File: config.mk
export PLATFORM = asap7
export DESIGN_NAME = ram_reader
export DESIGN_NICKNAME = d
export VERILOG_FILES = /design/src/rtl/ram_reader.sv
export SDC_FILE = /design/constraint.sdc
export NUM_CORES = 1
export LEC_CHECK = 0
export BUFFER_PORTS_ARGS = -buffer_cell BUFx2_ASAP7_75t_R
export CAP_MARGIN = 20
export CORE_MARGIN = 1
export CORE_UTILIZATION = 40
export CORNER = BC
export DETAILED_ROUTE_END_ITERATION = 12
export PLACE_DENSITY = 0.7
export RECOVER_POWER = 50
export SLEW_MARGIN = 10
export SYNTH_ARGS = -nofsm -noshare
export SYNTH_HDL_FRONTEND = slang
export SYNTH_SLANG_ARGS = --single-unit
File: constraint.sdc
# times in ps, capacitances in fF
create_clock -name CLOCK_50 -period 360 [get_ports CLOCK_50]
set_input_delay 0 -clock CLOCK_50 [delete_from_list [all_inputs] [get_ports CLOCK_50]]
set_output_delay 0 -clock CLOCK_50 [all_outputs]
set_load 2 [all_outputs]
File: src/rtl/ram_reader.sv
`default_nettype none
// ============================================================================
// Module   : ram_reader
// Brief    : Raster read-back engine for the 160x120 3-bit game RAM. Walks
//            every cell in raster order (x fastest), issues one synchronous
//            read per non-held cycle and emits a registered plot stream
//            (x, y, colour, plot) for the VGA adapter.
// Revision : 1.0 - initial release
// ============================================================================
module ram_reader #(
  parameter int WIDTH   = 160,
  parameter int HEIGHT  = 120,
  parameter int X_W     = 8,
  parameter int Y_W     = 7,
  parameter int COLOR_W = 3
) (
  input  logic               CLOCK_50,
  input  logic               reset,
  input  logic               start,
  input  logic               hold,
  output logic [X_W+Y_W-1:0] address,
  input  logic [COLOR_W-1:0] q,
  output logic [X_W-1:0]     x,
  output logic [Y_W-1:0]     y,
  output logic [COLOR_W-1:0] colour,
  output logic               plot,
  output logic               busy,
  output logic               done
);

  // Last coordinates of the frame; counters never exceed these.
  localparam logic [X_W-1:0] c_X_LAST = X_W'(WIDTH - 1);
  localparam logic [Y_W-1:0] c_Y_LAST = Y_W'(HEIGHT - 1);

  // Scan state encoding.
  localparam logic [1:0] c_ST_IDLE  = 2'd0;
  localparam logic [1:0] c_ST_SCAN  = 2'd1;
  localparam logic [1:0] c_ST_DRAIN = 2'd2;

  logic [1:0]         r_state;
  logic [1:0]         w_next_state;

  // Scan counters (coordinate of the next read to issue).
  logic [X_W-1:0]     r_sx;
  logic [Y_W-1:0]     r_sy;

  // Stage 1: registered read address plus coordinate copies.
  logic               r_v1;
  logic [X_W+Y_W-1:0] r_address;
  logic [X_W-1:0]     r_x1;
  logic [Y_W-1:0]     r_y1;

  // Stage 2: registered plot outputs.
  logic [X_W-1:0]     r_x;
  logic [Y_W-1:0]     r_y;
  logic [COLOR_W-1:0] r_colour;
  logic               r_plot;
  logic               r_done;

  // Decoded controls.
  logic               w_accept;
  logic               w_issue;
  logic               w_last_issue;
  logic               w_busy;
  logic               w_x_wrap;
  logic               w_last_pixel;

  assign w_x_wrap     = (r_sx == c_X_LAST);
  assign w_last_issue = w_x_wrap && (r_sy == c_Y_LAST);
  assign w_last_pixel = r_v1 && (r_x1 == c_X_LAST) && (r_y1 == c_Y_LAST);

  // State register.
  always_ff @(posedge CLOCK_50 or posedge reset) begin
    if (reset) begin
      r_state <= c_ST_IDLE;
    end else begin
      r_state <= w_next_state;
    end
  end

  // Next-state logic: drain waits for the last read to leave stage 1.
  always_comb begin
    w_next_state = r_state;
    case (r_state)
      c_ST_IDLE: begin
        if (start) begin
          w_next_state = c_ST_SCAN;
        end
      end
      c_ST_SCAN: begin
        if (!hold && w_last_issue) begin
          w_next_state = c_ST_DRAIN;
        end
      end
      c_ST_DRAIN: begin
        if (!r_v1) begin
          w_next_state = c_ST_IDLE;
        end
      end
      default: begin
        w_next_state = c_ST_IDLE;
      end
    endcase
  end

  // Output decode: start acceptance, read issue and busy flag.
  always_comb begin
    w_accept = 1'b0;
    w_issue  = 1'b0;
    w_busy   = 1'b0;
    case (r_state)
      c_ST_IDLE: begin
        w_accept = start;
      end
      c_ST_SCAN: begin
        w_issue = !hold;
        w_busy  = 1'b1;
      end
      c_ST_DRAIN: begin
        w_busy = 1'b1;
      end
      default: begin
        w_busy = 1'b0;
      end
    endcase
  end

  // Raster counters: zeroed on accept, advanced only on issue cycles.
  always_ff @(posedge CLOCK_50 or posedge reset) begin
    if (reset) begin
      r_sx <= '0;
      r_sy <= '0;
    end else if (w_accept) begin
      r_sx <= '0;
      r_sy <= '0;
    end else if (w_issue) begin
      if (w_x_wrap) begin
        r_sx <= '0;
        r_sy <= r_sy + 1'b1;
      end else begin
        r_sx <= r_sx + 1'b1;
      end
    end
  end

  // Stage 1: present the read address; a held cycle injects a bubble.
  always_ff @(posedge CLOCK_50 or posedge reset) begin
    if (reset) begin
      r_v1      <= 1'b0;
      r_address <= '0;
      r_x1      <= '0;
      r_y1      <= '0;
    end else begin
      r_v1 <= w_issue;
      if (w_issue) begin
        r_address <= {r_sx, r_sy};
        r_x1      <= r_sx;
        r_y1      <= r_sy;
      end
    end
  end

  // Stage 2: capture RAM data with its coordinates; never stalled by hold.
  always_ff @(posedge CLOCK_50 or posedge reset) begin
    if (reset) begin
      r_x      <= '0;
      r_y      <= '0;
      r_colour <= '0;
      r_plot   <= 1'b0;
      r_done   <= 1'b0;
    end else begin
      r_plot <= r_v1;
      r_done <= w_last_pixel;
      if (r_v1) begin
        r_x      <= r_x1;
        r_y      <= r_y1;
        r_colour <= q;
      end
    end
  end

  assign address = r_address;
  assign x       = r_x;
  assign y       = r_y;
  assign colour  = r_colour;
  assign plot    = r_plot;
  assign busy    = w_busy;
  assign done    = r_done;

endmodule
`default_nettype wire

==> results.md <==
* Critical R2R Capture: r_sy[5]$_DFFE_PP0P_
* Maximum root-to-sink buffer count at 2
* Slew Viols, Final at 0
* Nets at between 300 and 400
* Setup crit start kind: flop
* Via count at 2669
* Vias in the first global route at ~2500
* Hold Path Class: input port to asynchronous set/reset pin
* Fin cells at around 450
* Clock buffer count from CTS at 5
* Synth cell types at 28
* Antenna Cells at 0
* Top Ports at between 40 and 50
* Leak pwr at 21.5 nW
* Core Footprint at 95.0 sq um
* CP Data Arrival Time at approximately 290 ps
* Initial DRT Pass Iterations at 4
* Post-synthesis register bit count at 53
* Worst flop-to-flop path startpoint: r_state[0]$_DFFE_PP0P_
* Inst Count DP at roughly 420
* Worst vdd ir at roughly 4 mV
* Power per cell area at 14500 nW/um^2
* RSZ-0062 raised after global routing: no
* Post-synth top area share at between 50% and 60%
* Detailed-route wire length at about 710 um
* Number of synthesis warnings at 1
* Final Setup Violations at 0
* Max-cap check violation count at 0
* Worst rel slew slack at about 50%
* Crit Path Max Fanout at 16
* Clock Skew at between 4 and 5 ps
* DRC violations left at 0
* Largest net degree at the start of global routing at 35
* Least-Margin Pin Slew at about 160 ps
* Yosys top cell by area: DFFASRHQNx1
* Avg Vias per Cell at approximately 6
* Crit path from: r_state[0]$_DFFE_PP0P_
* Post-CTS Resized at 0
* Initial core utilization at about two fifths
* Post-DP HPWL at between 500 and 600 um
* CP Capture Point: r_sy[5]$_DFFE_PP0P_
* H-tree lvl count at 2
* Syn Inst Count at roughly 270
* Post-route ant nets at 0
* Post-layout min period at about 260 ps
* Worst R2R Setup Slack at between 100 and 150 ps
* Clock slew at reported path FFs at between 30 and 40 ps
* Clk sink count at 53
* Placer congestion estimate at around 0.53
* Gr usage total at approximately 6.4%
* Worst r2r path cells at 6
* DR iter-0 viols at 87
* Die width at around 12 um
* Clock Latency Late Sink at 43 ps
* Worst path required time at a little under 400 ps
* Worst setup path category: flop to flop
* Fin crit share at between 70% and 80%
* Hold buffers post-CTS at 16
* Ranking of synthesized cells by area: DFFASRHQNx1, OA21x2, INVx1
* Post-route cell area at around 47 sq um
* Grt total ovfl at 0
* Layout cell share with drive strength beyond 1 at about 32%
* Fin. Hold Viols at 0
* Port-buffer cells at 42
* Wire per inst at around 1.6 um
* Setup TNS at 0 ps
* Status: finished, final reports clean
* Avg Inst Size Synth at between 0.1 and 0.15 sq um
* WHS at a little under 0.9 ps
* Upper clock frequency limit at 3.90 GHz
* Mapped cell area at a little under 40 sq um
* Worst setup EP type: flop
* CTS tree: built
* Root Buffer: BUFx2
* Placed cell area at 45.0 sq um
* Sequential-to-total area share from yosys stat at between 50% and 60%
* Die area at between 100 and 150 sq um
* Die Ht at roughly 12 um
* Final core utilization at ~49%
* First-pass GRT wire length at 1.16 mm
* Num rows at 36
* Area delta synth->final at 22.1%
* # Post-CTS Setup Buffers at 0
[state kept, by name (all words and copies together), names as in the netlist]
register and flops:
r_state 2, r_sy 7, y 7, colour 3
x 8, done 1, r_v1 1, plot 1
address 15, r_sx 8
[through the flow]
step	power [W]	setup WS, ps
2_1_floorplan	0.000516	165
3_3_place_gp	0.000562	119
3_5_place_dp	0.000565	114
4_1_cts	0.000683	108
5_1_grt	0.000703	95.3
6_report	0.000680	104
[cell usage after synthesis, drive strengths merged]
cell type,count
AND2,9
AND3,8
AND4,4
AND5,1
AO21,21
AO31,1
AO32,1
AOI21,1
BUF,14
DFFASRHQN,53
INV,52
NAND2,25
NOR2,7
NOR3,2
OA21,31
OA211,3
OA31,1
OAI21,4
OR2,1
OR3,12
OR4,5
OR5,6
TIEHI,1
XNOR2,4
XOR2,1
[cell families (layout without fill, tap and decap cells)]
logic type      count (synthesis)  count (layout)  synth area share (%)
flops                          53              53                  52.3
simple gates                   80              80                  19.6
buf+inv                        66             122                  9.06
xor+xnor                        5               5                  2.09
compound gates                 63              63                  16.9
other cells                     1              53                 0.114
[cells in the final DEF (no fill, tap or decap), drive strengths merged]
master / Yosys / final
BUF: 14 / 68
INV: 52 / 54
DFFASRHQN: 53 / 53
TIEHI: 1 / 53
OA21: 31 / 31
NAND2: 25 / 25
AO21: 21 / 21
OR3: 12 / 12
AND2: 9 / 9
AND3: 8 / 8
NOR2: 7 / 7
OR5: 6 / 6
OR4: 5 / 5
OAI21: 4 / 4
XNOR2: 4 / 4
AND4: 4 / 4
OA211: 3 / 3
NOR3: 2 / 2
AND5: 1 / 1
OR2: 1 / 1
AO31: 1 / 1
AOI21: 1 / 1
OA31: 1 / 1
AO32: 1 / 1
XOR2: 1 / 1
[final cells by class]
type / instances / area (sq um)
inverter: 52 / 2.27
clock inverter: 2 / 0.190
timing repair buffer: 62 / 4.56
clock buffer: 6 / 0.598
sequential: 53 / 20.1
multi-input combinational: 148 / 14.8
fill: 509 / 48.0
tap: 72 / 2.10
tie: 53 / 2.32
[critical path, cell delays in order, from the launching register on]
cell and delay, ps:
DFFASRHQNx1 61, NOR2x1 45, NAND2x1 18, BUFx3 26, INVx1 43, NAND2x1 25
OA211x2 24
[how the worst min path moves through the flow]
stage / endpoint / slack, ps / cells past startpoint
global route: colour[1]$_DFFE_PP0P_ / 0.06 / 5
CTS: colour[1]$_DFFE_PP0P_ / 1 / 5
detailed placement: colour[2]$_DFFE_PP0P_ / 14 / 2
finish: x[1]$_DFFE_PP0P_ / 0.9 / 3
global placement: colour[2]$_DFFE_PP0P_ / 14 / 2
floorplan: colour[0]$_DFFE_PP0P_ / 2 / 1
[power by group]
part / total [W] / leakage (nW) / switching [W] / internal [W]
Clock: 0.000117 / 0.593 / 0.0000741 / 0.0000428
Combinational: 0.000253 / 14.7 / 0.000122 / 0.000131
Sequential: 0.000310 / 6.15 / 0.0000546 / 0.000255
Total: 0.000680 / 21.5 / 0.000251 / 0.000429
[layer usage]
metal,GRT usage [%],routed length (um),vias up,share of wire [%]
M4,2.06,65,27,9.1
M6,0,0,0,0
M3,13.6,363,135,51
M1,-,-,1028,-
M5,1.42,17,0,2.4
M7,0,0,-,0
M2,13.8,266,1479,37
No activity file was read; power rests on OpenSTA's default activity.
